--- src/rtl/robot_pkg.sv ---
// Shared encodings for the maze robot: move commands, navigation FSM states and
// sensor bit positions, common to the navigation controller and the map memory.
package robot_pkg;

  typedef enum logic [1:0] {
    CMD_FWD    = 2'd0,
    CMD_TURN_L = 2'd1,
    CMD_TURN_R = 2'd2,
    CMD_REMOVE = 2'd3
  } cmd_e;

  localparam logic [2:0] ST_IDLE   = 3'd0;
  localparam logic [2:0] ST_SENSE  = 3'd1;
  localparam logic [2:0] ST_DECIDE = 3'd2;
  localparam logic [2:0] ST_ISSUE  = 3'd3;
  localparam logic [2:0] ST_DONE   = 3'd4;
  localparam logic [2:0] ST_STUCK  = 3'd5;
  localparam logic [2:0] ST_ERROR  = 3'd6;

  localparam int SNS_HEAD    = 0;
  localparam int SNS_LEFT    = 1;
  localparam int SNS_UNDER   = 2;
  localparam int SNS_BARRIER = 3;
  localparam int SNS_W       = 4;

  typedef logic [SNS_W-1:0] sensors_t;

endpackage

--- src/rtl/robot_decide.sv ---
// Left-hand wall-following rule: maps registered sensors plus the "last move was
// TURN_L" flag to the next move command and an exit-reached flag. Purely combinational.
module robot_decide
  import robot_pkg::*;
(
  input  sensors_t   sns,
  input  logic       jl,
  output logic [1:0] op,
  output logic       exit_hit
);

  // jl stops a second left turn in a row when the wall is still missing after turning.
  always_comb begin
    exit_hit = sns[SNS_UNDER];
    op       = CMD_TURN_R;
    if (!sns[SNS_LEFT] && !jl)
      op = CMD_TURN_L;
    else if (!sns[SNS_HEAD])
      op = CMD_FWD;
    else if (sns[SNS_BARRIER])
      op = CMD_REMOVE;
  end

endmodule

--- src/rtl/robot_nav_ctrl.sv ---
// Maze robot navigation FSM: sense, decide, issue one move over valid/ack, repeat.
// Optional forward-step budget enabled by defining STEP_LIMIT_EN.
module robot_nav_ctrl
  import robot_pkg::*;
#(
  parameter int STEP_W      = 10,
  parameter int MAX_STEPS   = 1000,
  parameter int ACK_TIMEOUT = 15
) (
  input  logic              clk,
  input  logic              reset,
  input  logic              sense_valid,
  input  logic              head,
  input  logic              left,
  input  logic              under,
  input  logic              barrier,
  output logic              cmd_valid,
  output logic [1:0]        cmd_op,
  input  logic              cmd_ack,
  output logic              done,
  output logic              stuck,
  output logic              error,
  output logic [STEP_W-1:0] step_count
);

  localparam int TO_W = $clog2(ACK_TIMEOUT + 1);

`ifdef STEP_LIMIT_EN
  localparam bit LIMIT_EN = 1'b1;
`else
  localparam bit LIMIT_EN = 1'b0;
`endif

  logic [2:0]        state;
  sensors_t          sns_q;
  logic              sv_q;
  logic              jl;
  logic [2:0]        turn_cnt;
  logic [TO_W-1:0]   to_cnt;
  logic [1:0]        dec_op;
  logic              dec_exit;
  logic [STEP_W-1:0] step_inc;
  logic [2:0]        turn_inc;
  logic              is_turn;
  logic              limit_hit;

  robot_decide u_decide (
    .sns      (sns_q),
    .jl       (jl),
    .op       (dec_op),
    .exit_hit (dec_exit)
  );

  assign step_inc  = (&step_count) ? step_count : step_count + STEP_W'(1);
  assign turn_inc  = turn_cnt + 3'd1;
  assign is_turn   = (cmd_op == CMD_TURN_L) || (cmd_op == CMD_TURN_R);
  assign limit_hit = LIMIT_EN && (step_inc == STEP_W'(MAX_STEPS));

  assign cmd_valid = (state == ST_ISSUE);
  assign done      = (state == ST_DONE);
  assign stuck     = (state == ST_STUCK);
  assign error     = (state == ST_ERROR);

  // Sensors are captured in SENSE and only acted upon one cycle later (sv_q), so the
  // command appears two edges after the sampling edge.
  always_ff @(posedge clk or posedge reset) begin
    if (reset) begin
      state      <= ST_IDLE;
      sns_q      <= '0;
      sv_q       <= 1'b0;
      jl         <= 1'b0;
      turn_cnt   <= 3'd0;
      to_cnt     <= '0;
      cmd_op     <= CMD_FWD;
      step_count <= '0;
    end else begin
      case (state)
        ST_IDLE: begin
          sv_q  <= 1'b0;
          state <= ST_SENSE;
        end
        ST_SENSE: begin
          if (sv_q) begin
            sv_q  <= 1'b0;
            state <= ST_DECIDE;
          end else if (sense_valid) begin
            sns_q[SNS_HEAD]    <= head;
            sns_q[SNS_LEFT]    <= left;
            sns_q[SNS_UNDER]   <= under;
            sns_q[SNS_BARRIER] <= barrier;
            sv_q               <= 1'b1;
          end
        end
        ST_DECIDE: begin
          if (dec_exit) begin
            state <= ST_DONE;
          end else begin
            cmd_op <= dec_op;
            to_cnt <= '0;
            state  <= ST_ISSUE;
          end
        end
        // An ack on the final timeout cycle still completes the transfer.
        ST_ISSUE: begin
          if (cmd_ack) begin
            jl       <= (cmd_op == CMD_TURN_L);
            turn_cnt <= is_turn ? turn_inc : 3'd0;
            if (cmd_op == CMD_FWD)
              step_count <= step_inc;
            if (is_turn && (turn_inc == 3'd4))
              state <= ST_STUCK;
            else if ((cmd_op == CMD_FWD) && limit_hit)
              state <= ST_STUCK;
            else
              state <= ST_SENSE;
          end else if (to_cnt == TO_W'(ACK_TIMEOUT - 1)) begin
            state <= ST_ERROR;
          end else begin
            to_cnt <= to_cnt + TO_W'(1);
          end
        end
        default: state <= state;
      endcase
    end
  end

endmodule

--- config.mk ---
export PLATFORM = asap7
export DESIGN_NAME = robot_nav_ctrl
export DESIGN_NICKNAME = d
export VERILOG_FILES = /design/src/rtl/robot_pkg.sv /design/src/rtl/robot_decide.sv /design/src/rtl/robot_nav_ctrl.sv
export SDC_FILE = /design/constraint.sdc
export NUM_CORES = 1
export LEC_CHECK = 0
export ABC_AREA = 0
export BUFFER_PORTS_ARGS = -buffer_cell BUFx2_ASAP7_75t_R
export CAP_MARGIN = 20
export CORE_MARGIN = 2
export CORE_UTILIZATION = 45
export CORNER = WC
export DETAILED_ROUTE_END_ITERATION = 6
export HOLD_SLACK_MARGIN = 12.0
export PLACE_DENSITY = 0.66
export SYNTH_ARGS = -nofsm -noshare
export SYNTH_HDL_FRONTEND = slang
export SYNTH_HIERARCHICAL = 1
export SYNTH_MINIMUM_KEEP_SIZE = 0
export SYNTH_SLANG_ARGS = --single-unit
--- constraint.sdc ---
# times in ps, capacitances in fF
create_clock -name clk -period 464 [get_ports clk]
set_clock_uncertainty 5 [all_clocks]
set_input_delay 69.6 -clock clk [delete_from_list [all_inputs] [get_ports clk]]
set_output_delay 69.6 -clock clk [all_outputs]
set_load 3 [all_outputs]
* Word level (Yosys, flattened, before mapping)
Index checks and enable logic that the tools add are counted.
** Operators by class
- Bitwise gates (word level) :: 3
- Mux-type cells :: 17
- Div/mod/pow operators :: 0
- $mul :: 0
- Shift-type cells :: 0
- $lt $le $gt $ge :: 0
- Reduce and logical (&&, ||, !) cells :: 17
- Eq/ne operators :: 15
- Add/sub/neg operators :: 3
** Operators by type and width (number)
- two-way mux 3 bit :: 6
- == test 3 bit, second input constant :: 4
- two-way mux 4 bit :: 3
- case mux 3 bit (4 select lines) :: 1
- adder 10 x 1 -> 10 bit, second input constant :: 1
- AND reduction 10 bit :: 1
- != test 2 bit, second input constant :: 4
- case mux 4 bit (2 select lines) :: 1
- AND reduction 4 bit :: 2
- == test 3 x 2 -> 1 bit, second input constant :: 2
- AND reduction 3 bit :: 2
- adder 4 x 1 -> 4 bit, second input constant :: 1
- == test 4 bit, second input constant :: 1
- two-way mux 2 bit :: 2
- AND reduction 2 bit :: 2
- nonzero test 2 bit :: 2
- nonzero test 4 bit :: 1
- adder 3 x 1 -> 3 bit, second input constant :: 1
- == test 3 x 1 -> 1 bit, second input constant :: 1
- logical NOT 3 bit :: 1
- two-way mux 1 bit :: 3
- != test 3 x 1 -> 1 bit, second input constant :: 1
- inverter 1 bit :: 3
- == test 2 x 1 -> 1 bit, second input constant :: 1
- 6 further kinds :: 8
** Word-level totals
- Bits in writable memories :: 0
- Output and inout bits :: 16
- Bits in latches :: 0
- Register bits after elaboration :: 28
- Memories :: 0
- Input port bits :: 8
- Memory bits (read-only) :: 0
- Logic and storage cells :: 63

* Logic depth before layout (Yosys ltp)
Gate-level depths: netlist (run 1).
- Depth after elaboration :: 6
- Gate-level depth with buffers :: 7
- Depth with buffers taken out :: 5

* Cells and area by module
The synthesis (run 1) kept the hierarchy.
** Modules (own cells, without submodules)
- robot_nav_ctrl :: area each 22.672 um2, times used 1, cells an instance 164
- robot_decide :: area each 0.364 um2, times used 1, cells an instance 4

* Worst setup path before layout (run 1)
No wires, ideal clock.
- Path type :: reg2reg
- From :: register state[2]
- To :: register step_count[5]
- Data arrival time :: 375.7 ps
- Clock period less this slack :: 419.5 ps
- Setup slack :: 44.5 ps
- Stages on the path, launching flop included :: 7
- Path through :: DFFASRHQNx1 > BUFx12f > INVx5 > OR4x1 > OR4x2 > OR4x1 > XNOR2x1
** On the way
- Longest elaborated chain between the ends :: 2
** Ends and longest elaborated chain
- start, declared :: RTL line robot_nav_ctrl.sv:34 : logic [2:0] state;
- start signal, assigned :: RTL line robot_nav_ctrl.sv:122 : default: state <= state;
- == test 3 x 2 -> 1 bit :: RTL line robot_nav_ctrl.sv:77 : case (state)
- AND reduction 4 bit (no line)
- end signal, assigned :: RTL line robot_nav_ctrl.sv:109 : step_count <= step_inc;
- end, declared :: RTL line robot_nav_ctrl.sv:23 : output logic [STEP_W-1:0] step_count
No other way between the ends.
A chain may end at the register's enable or synchronous reset.

* Final worst setup path (run 1)
- From :: register state[1]
- To :: output cmd_valid
** On the way
- Longest elaborated chain between the ends :: 1
** Ends and longest elaborated chain
- == test 3 x 2 -> 1 bit :: RTL line robot_nav_ctrl.sv:59 : assign cmd_valid = (state == ST_ISSUE);
- end, declared :: RTL line robot_nav_ctrl.sv:17 : output logic cmd_valid,
No other way between the ends.

==> flow_summary.toml, run 1 <==
[outcome]
status = "complete, no violations"

[timing]
fmax_mhz = 2250
hold_violations = 0
setup_tns_ps = 0
timing.final.ws_setup_ps = 19.1
slew_violations = 0
period_share = 0.959
max_slew_margin = 0.552
setup_violations = 0
grt_setup_unrepaired = "false"
min_period_ps = 445
worstMarginPinSlew_ps = 143

[synth]
synth-seq-cells = 28
yosys.area.top_type = "DFFASRHQNx1"
synth_ff_type = "DFFASRHQNx1"
synthDistinctLibCells = 31
synth_most_common_cell = "INVx1"
netlist_top_cells_count = "INVx1, DFFASRHQNx1, AO21x1"
async_flop_share = 1.00
avgSynthCellArea_um2 = 0.137
yosysSeqAreaShare = 0.461
synthTopCellsByArea = "DFFASRHQNx1, AO21x1, INVx1"
yosysWarnings = 33
syn_area_um2 = 23.0
yosysTopAreaCellShare = 0.461
syn_inst = 168

[layout]
synthToLayoutAreaGrowth_pct = 21.3
final_nets = 238
fillers = 283
postLayoutCellArea_um2 = 27.9
drive_gt1_frac = 0.323
antenna_cells = 0
final_core_util = 0.585

[floorplan]
ios = 24
fp.dieH_um = 11.2
core_um2 = 47.7
die_area_um2 = 124
row_count = 25
start_util = 0.482
die_w_um = 11.2

[global_routing]
grt_pass1_wl_um = 709
grt_pass1_vias = 1553
gr-usage-all-layers = 0.0426
grt_max_degree = 19
grt_remaining_overflow = 0

[route]
drt-total-wl_um = 418
drtPass1Iterations = 3
via_count = 1603
drc = 0
via_per_inst = 5.75
routedWlPerCell_um = 1.50
dr.first_iter.drc_count = 48
ant_nets = 0

[pwr]
leakagePower_uw = 0.319
seqPwrFrac = 0.562
p_int_uw = 42.8
switching_share = 0.319
max-vdd-ir-drop_v = 0.000898
totalPowerFinal_uw = 63.3
power_density_nw_per_um2 = 2260
p_clk_frac = 0.368
comb_power_share = 0.070
p_sw_uw = 20.2

[clocking]
cts_root_buf = "BUFx2"
clk_latency_ps = 79
cts.sinks = 28
cts.clk_slew.worst_paths_ps = 76
cts_tree = "done"
htreeDepth = 1
clockBufferDepth = 2
numCtsBuffers = 3

[setup_path]
crit_path_end_kind = "output pin"
cp.arrival_ps = 370
setup.worst_path.class = "flop to output pin"
startpoint_type = "flop"
required_ps = 389
path_max_fanout = 6

[place]
place_ws_ps = 50.2
portBuffers = 23
dpl.hpwl_um = 335
gp_congestion = 0.563
dpl_cell_area_um2 = 27.2

[job]
drv_cap = 0

[hold_path]
hold_path_class = "input port to flop"
==> worst paths after layout <==
| kind | from | end | slack (ps) | cells past startpoint |
|---|---|---|---|---|
| max reg2reg | state[2] | step_count[5] | 39 | 6 |
| max | state[1] | cmd_valid | 19 | 3 |
| min | cmd_ack | jl | 28 | 3 |
| min reg2reg | step_count[9] | step_count[9] | 88 | 1 |
| max in group asynchronous | reset | to_cnt[1] | 296 | 4 |
| min in group asynchronous | reset | step_count[9] | 29 | 3 |
==> critical path, cell delays in order (launching register included) <==
cell	delay (ps)
DFFASRHQNx1	127
INVx1	47
AND3x1	67
BUFx2	49
==> layer usage <==
layer | global-route usage | vias to the layer above | wire (um)
M4 | 0.0149 | 15 | 35
M6 | 0 | 0 | 0
M7 | 0 | - | 0
M1 | - | 645 | -
M5 | 0.0120 | 0 | 12
M2 | 0.0884 | 860 | 155
M3 | 0.0902 | 83 | 214
==> layout make-up <==
type / instances / area [um^2] / share of cell area
Inverter: 32 / 1.49 / 0.0532
Sequential cell: 28 / 10.6 / 0.380
Clock buffer: 3 / 0.219 / 0.00782
Tie cell: 28 / 1.22 / 0.0438
Timing Repair Buffer: 36 / 2.65 / 0.0949
Tap cell: 50 / 1.46 / 0.0522
Clock inverter: 1 / 0.0729 / 0.00261
Multi-Input combinational cell: 101 / 10.2 / 0.366
==> cells by family (layout without fill, tap and decap cells) <==
group / count (synthesis) / in the layout / share of synthesized area
buffers and inverters: 38 / 72 / 0.0937
flip-flops: 28 / 28 / 0.461
other: 1 / 28 / 0.00190
AND/OR/NAND/NOR: 54 / 54 / 0.223
XOR/XNOR: 6 / 6 / 0.0430
AO/OA/AOI/OAI: 41 / 41 / 0.178
==> placed cells by master, fill, tap and decap left out <==
cell type,netlist,routed
INVx1,29,29
INVx3,0,1
AND2x2,7,7
BUFx3,0,2
OR3x1,5,5
AND3x1,10,10
NAND2x1,9,9
TIEHIx1,1,28
OR2x2,2,2
AO21x1,20,20
INVx5,1,1
XOR2x2,1,1
AO32x1,1,1
XNOR2x2,3,3
OR4x1,6,6
AO21x2,1,1
AOI22x1,1,1
NOR3x1,2,2
DFFASRHQNx1,28,28
XNOR2x1,2,2
INVx2,2,2
OAI21x1,3,3
OR4x2,3,3
AND4x1,4,4
OA21x2,10,10
BUFx2,4,37
OAI22x1,1,1
OR2x4,1,1
OA211x2,3,3
AOI21x1,1,1
NOR2x1,5,5
==> power by group through the flow <==
stage,logic [uW],clock network (uW),registers [uW]
after global routing,4.80,25.9,35.6
after global placement,3.85,0,36.8
after detailed placement,3.87,0,36.8
after floorplan,2.40,0,36.8
after CTS,4.43,24.0,35.6
final,4.44,23.3,35.6
==> registers in the layout (all words and copies together), names as in the netlist <==
name        cells
sv_q            1
sns_q           4
to_cnt          4
state           3
cmd_op          2
jl              1
turn_cnt        3
step_count     10
==> per-stage QoR <==
step                      hold slack, ps  instances
after floorplan                     79.4        195
after global placement              87.1        269
after detailed placement            90.3        269
after CTS                           25.1        278
after global routing                20.7        279
final                               28.0        279
==> what timing repair did <==
item,CTS,global route
endpoints found under the hold margin,14,0
setup endpoints to repair,0,1
hold buffers,5,0
resized for setup,0,0
setup buffers,0,1
Note: power is estimated with default switching activity, not from simulation.
==> run 2: changes to the inputs <==
--- a/config.mk
+++ b/config.mk
@@ -7,13 +7,12 @@
 export LEC_CHECK = 0
 export ABC_AREA = 0
 export BUFFER_PORTS_ARGS = -buffer_cell BUFx2_ASAP7_75t_R
-export CAP_MARGIN = 20
+export CAP_MARGIN = 30
 export CORE_MARGIN = 2
-export CORE_UTILIZATION = 45
+export CORE_UTILIZATION = 40
 export CORNER = WC
 export DETAILED_ROUTE_END_ITERATION = 6
 export HOLD_SLACK_MARGIN = 12.0
-export PLACE_DENSITY = 0.66
 export SYNTH_ARGS = -nofsm -noshare
 export SYNTH_HDL_FRONTEND = slang
 export SYNTH_HIERARCHICAL = 1
==> run 2 against run 1 <==
Net effect:
- non-clock buffer count is 1 lower
- critical path depth did not move
- clock power about the same
- routed wire length increased by 1.7%
- worst hold slack worse by 2.9 ps
- cell area up 0.16%
- die area up 7.9%
- setup slack better by 0.79 ps
- sequential share of layout area fell by 0.059 points
- critical path type unchanged
==> flow_summary.toml, run 2 (same netlist as run 1, synthesis figures left out) <==
[outcome]
status = "complete, no violations"

[route]
drtPass1Iterations = 2
routedWlPerCell_um = 1.51
route.m3.wl_um = 218
ant_nets = 0
m2_length_um = 158
dr.first_iter.drc_count = 22
via_count = 1629
dr_wl_m4_um = 30
drt-total-wl_um = 425
drc = 0
via_per_inst = 5.78

[layout]
final_core_util = 0.512
final_nets = 237
mostFrequentLayoutCells = "BUFx2, INVx1, DFFASRHQNx1, TIEHIx1, AO21x1"
synthToLayoutAreaGrowth_pct = 21.5
top_register = "step_count"
antenna_cells = 0
fillers = 334
mostFrequentLayoutCell = "BUFx2"
largest_reg_flops = 10
reg_top3 = "step_count (10), sns_q (4), to_cnt (4)"
drive_gt1_frac = 0.325
postLayoutCellArea_um2 = 28.0

[setup_path]
r2r-start = "cmd_op[0]"
required_ps = 389
crit_path_end_kind = "output pin"
crit_top_cell = "BUFx2"
cp.arrival_ps = 370
crit_family = "flip-flops"
ff2ff_path_depth = 5
worstPathCellList = "BUFx2 -> AND3x2 -> BUFx2"
cp_num_buf_inv = 2
cpPeakStageDelay_ps = 123
setup.worst_path.class = "flop to output pin"
rr_endpoint = "step_count[5]"
startpoint_type = "flop"
reg2reg_setup_slack_ps = 33
path_max_fanout = 9
critPathSlowestCell = "DFFASRHQNx1"

[clocking]
cts_setup_buffers = 0
numCtsBuffers = 3
cts_tree = "done"
cts.clk_slew.worst_paths_ps = 78
clk_latency_ps = 80
clockBufferDepth = 2
cts.sinks = 28
htreeDepth = 1
cts_root_buf = "BUFx2"

[place]
gp_congestion = 0.537
dpl.hpwl_um = 354
portBuffers = 23
dpl_cell_area_um2 = 27.3

[floorplan]
row_count = 27
core_um2 = 54.7
ios = 24
die_area_um2 = 134
fp.dieH_um = 11.6
die_w_um = 11.6
start_util = 0.421

[timing]
grt_setup_unrepaired = "false"
max_slew_margin = 0.555
period_share = 0.957
whs_ps = 25.1
setup_tns_ps = 0
setup_violations = 0
fmax_mhz = 2250
hold_violations = 0
min_period_ps = 444
worstMarginPinSlew_ps = 142
slew_violations = 0

[job]
drv_cap = 0

[pwr]
p_sw_uw = 20.1
leakagePower_uw = 0.317
power_density_nw_per_um2 = 2260
p_int_uw = 42.8
seqPwrFrac = 0.563
switching_share = 0.318
comb_power_share = 0.070
max-vdd-ir-drop_v = 0.000877
p_clk_frac = 0.367

[global_routing]
grt_max_degree = 19
grt_pass1_vias = 1584
grt_remaining_overflow = 0
grt_pass1_wl_um = 717
gr-usage-all-layers = 0.0399

[hold_path]
hp-start = "cmd_ack"
hold_path_class = "input port to flop"
hold_path_end = "jl"
min_delay_path_depth = 3
run 2: metrics by stage:
step	instances	worst slack [ps]	total power, uW
5_1_grt	282	5.01	65.9
3_3_place_gp	273	54.2	40.7
6_report	282	19.9	63.2
4_1_cts	282	7.84	63.8
2_1_floorplan	195	44.5	39.2
3_5_place_dp	273	49.9	40.7
run 2: what timing repair did:
item / in CTS / in global routing
endpoints found under the setup margin: 0 / 1
gates resized for setup: 0 / 1
hold endpoints to repair: 14 / 0
hold buffers: 5 / 0
run 2: worst max path at each step:
stage,startpoint,endpoint,slack (ps),cells after the start
2_1_floorplan,state[2],step_count[5],45,6
3_3_place_gp,cmd_op[1],step_count[5],54,5
3_5_place_dp,cmd_op[0],step_count[5],50,5
4_1_cts,state[2],cmd_valid,8,3
5_1_grt,state[2],cmd_valid,5,3
6_report,state[2],cmd_valid,20,3
run 2: layout make-up:
class,instances,area [um^2],area share
clock buffer,3,0.219,0.00781
clock inverter,1,0.0729,0.00260
inverter,32,1.49,0.0531
multi-input combinational,101,10.2,0.366
sequential,28,10.6,0.379
tap,54,1.57,0.0563
tie,28,1.22,0.0438
timing repair buffer,35,2.57,0.0917
run 2: power groups by stage:
stage	sequential (uW)	clock [uW]	combinational (uW)
floorplan	36.8	0	2.40
global placement	36.8	0	3.86
detailed placement	36.8	0	3.88
CTS	35.6	23.8	4.43
global route	35.6	25.4	4.84
finish	35.6	23.2	4.45
run 2: worst min-delay path, delay by kind of cell:
family | cells | cell delay [ps]
buf+inv | 1 | 27
compound gates | 1 | 32
simple gates | 1 | 20
run 2: routing by layer:
metal	global-route usage	part of all wire
M5	0.0143	0.042
M2	0.0816	0.37
M7	0	0
M3	0.0825	0.51
M4	0.0156	0.071
M6	0	0
==> run 3: changes to the inputs <==
--- a/config.mk
+++ b/config.mk
@@ -8,7 +8,6 @@
 export ABC_AREA = 0
 export BUFFER_PORTS_ARGS = -buffer_cell BUFx2_ASAP7_75t_R
 export CAP_MARGIN = 30
-export CORE_MARGIN = 2
 export CORE_UTILIZATION = 40
 export CORNER = WC
 export DETAILED_ROUTE_END_ITERATION = 6
==> run 3 against run 2 <==
Net effect:
- setup slack got worse by 4.0 ps
- clock power barely moved
- routed wire length fell by 4.5%
- fmax fell by 0.90%
==> flow_summary.toml, run 3 (same netlist as run 1, synthesis figures left out) <==
[outcome]
status = "complete, no violations"

[global_routing]
grt_pass1_wl_um = 694
grt_max_degree = 19
gr-usage-all-layers = 0.0593
grt_pass1_vias = 1618
grt_remaining_overflow = 0

[route]
drt-total-wl_um = 406
drtPass1Iterations = 2
drc = 0
dr.first_iter.drc_count = 46
via_per_inst = 5.80
routedWlPerCell_um = 1.44
via_count = 1636
ant_nets = 0

[layout]
antenna_cells = 0
drive_gt1_frac = 0.320
final_nets = 237
reg_top3 = "step_count (10), sns_q (4), to_cnt (4)"
synthToLayoutAreaGrowth_pct = 21.5
final_core_util = 0.508
mostFrequentLayoutCells = "BUFx2, INVx1, DFFASRHQNx1, TIEHIx1, AO21x1"
top_register = "step_count"
mostFrequentLayoutCell = "BUFx2"
largest_reg_flops = 10
fillers = 316

[setup_path]
rr_endpoint = "step_count[5]"
startpoint_type = "flop"
critPathSlowestCell = "DFFASRHQNx1"
setup.worst_path.class = "flop to output pin"
required_ps = 389
crit_path_end_kind = "output pin"
path_max_fanout = 9
cp.arrival_ps = 374
ff2ff_path_depth = 5
crit_end = "cmd_valid"
crit_top_cell = "BUFx2"
worstPathCellList = "BUFx2 -> AND3x1 -> BUFx2"
cp-startpoint = "state[2]"
r2r-start = "cmd_op[1]"
cpPeakStageDelay_ps = 122
reg2reg_setup_slack_ps = 39

[clocking]
cts_tree = "done"
cts.clk_slew.worst_paths_ps = 77
clockBufferDepth = 2
cts_setup_buffers = 0
cts_root_buf = "BUFx2"
cts.sinks = 28
htreeDepth = 1
numCtsBuffers = 3
clk_latency_ps = 80
postCtsResizedCells = 0

[place]
gp_congestion = 0.526
dpl.hpwl_um = 327
portBuffers = 23
place_ws_ps = 52.4

[floorplan]
ios = 24
start_util = 0.418
core_um2 = 55.1
die_w_um = 9.59
die_area_um2 = 91.9
row_count = 27
fp.dieH_um = 9.59

[pwr]
power_density_nw_per_um2 = 2260
max-vdd-ir-drop_v = 0.000955
leakagePower_uw = 0.316
totalPowerFinal_uw = 63.3

[timing]
hold_violations = 0
grt_setup_unrepaired = "false"
min_period_ps = 448
setup_tns_ps = 0
whs_ps = 27.1
timing.final.ws_setup_ps = 15.8
period_share = 0.966
worstMarginPinSlew_ps = 148
slew_violations = 0
max_slew_margin = 0.537
setup_violations = 0
fmax_mhz = 2230

[hold_path]
hold_path_class = "input port to flop"

[job]
drv_cap = 0
## run 3: cell count changes in the layout (fill, tap and decap cells not counted)
cell | before | now
AND3x1 | 9 | 10
AND3x2 | 1 | 0
## run 3: metrics by stage
step	cell area, um^2	instances
global placement	27.3	273
global route	28.0	282
finish	28.0	282
floorplan	24.2	195
detailed placement	27.3	273
CTS	28.0	282
## run 3: worst max-delay path, delay by kind of cell, from the launching register on
kind                   cells  cell delay [ps]
buffers and inverters      2              108
DFF                        1              122
and+or+nand+nor            1               65
## run 3: power breakdown
| part | internal (uW) | switching (uW) |
|---|---|---|
| Combinational | 1.19 | 3.05 |
| Sequential | 35.5 | 0 |
| Clock | 6.09 | 17.2 |
## run 3: worst min path at each step
stage / start / end / cells past startpoint
global route: cmd_ack / jl / 3
floorplan: head / sns_q[0] / 1
detailed placement: step_count[6] / step_count[6] / 1
global placement: step_count[6] / step_count[6] / 1
CTS: cmd_ack / turn_cnt[0] / 3
finish: cmd_ack / turn_cnt[0] / 3
## run 3: cell type report
type	instances	area, um^2	area share
clock buffer	3	0.219	0.00782
clock inverter	1	0.0729	0.00261
inverter	32	1.49	0.0532
multi-input combinational	101	10.2	0.365
sequential	28	10.6	0.379
tap	54	1.57	0.0563
tie	28	1.22	0.0438
timing repair buffer	35	2.57	0.0917
## run 3: what timing repair did
action / 4_1_cts / 5_1_grt
endpoints found under the hold margin: 14 / 0
setup endpoints to repair: 0 / 0
hold buffers: 5 / 0
## run 3: layer usage
metal	track usage	up-vias	wire length, um
M1	-	643	-
M6	0	0	0
M3	0.133	68	222
M5	0.0181	0	12
M7	0	-	0
M2	0.119	909	143
M4	0.0173	16	27
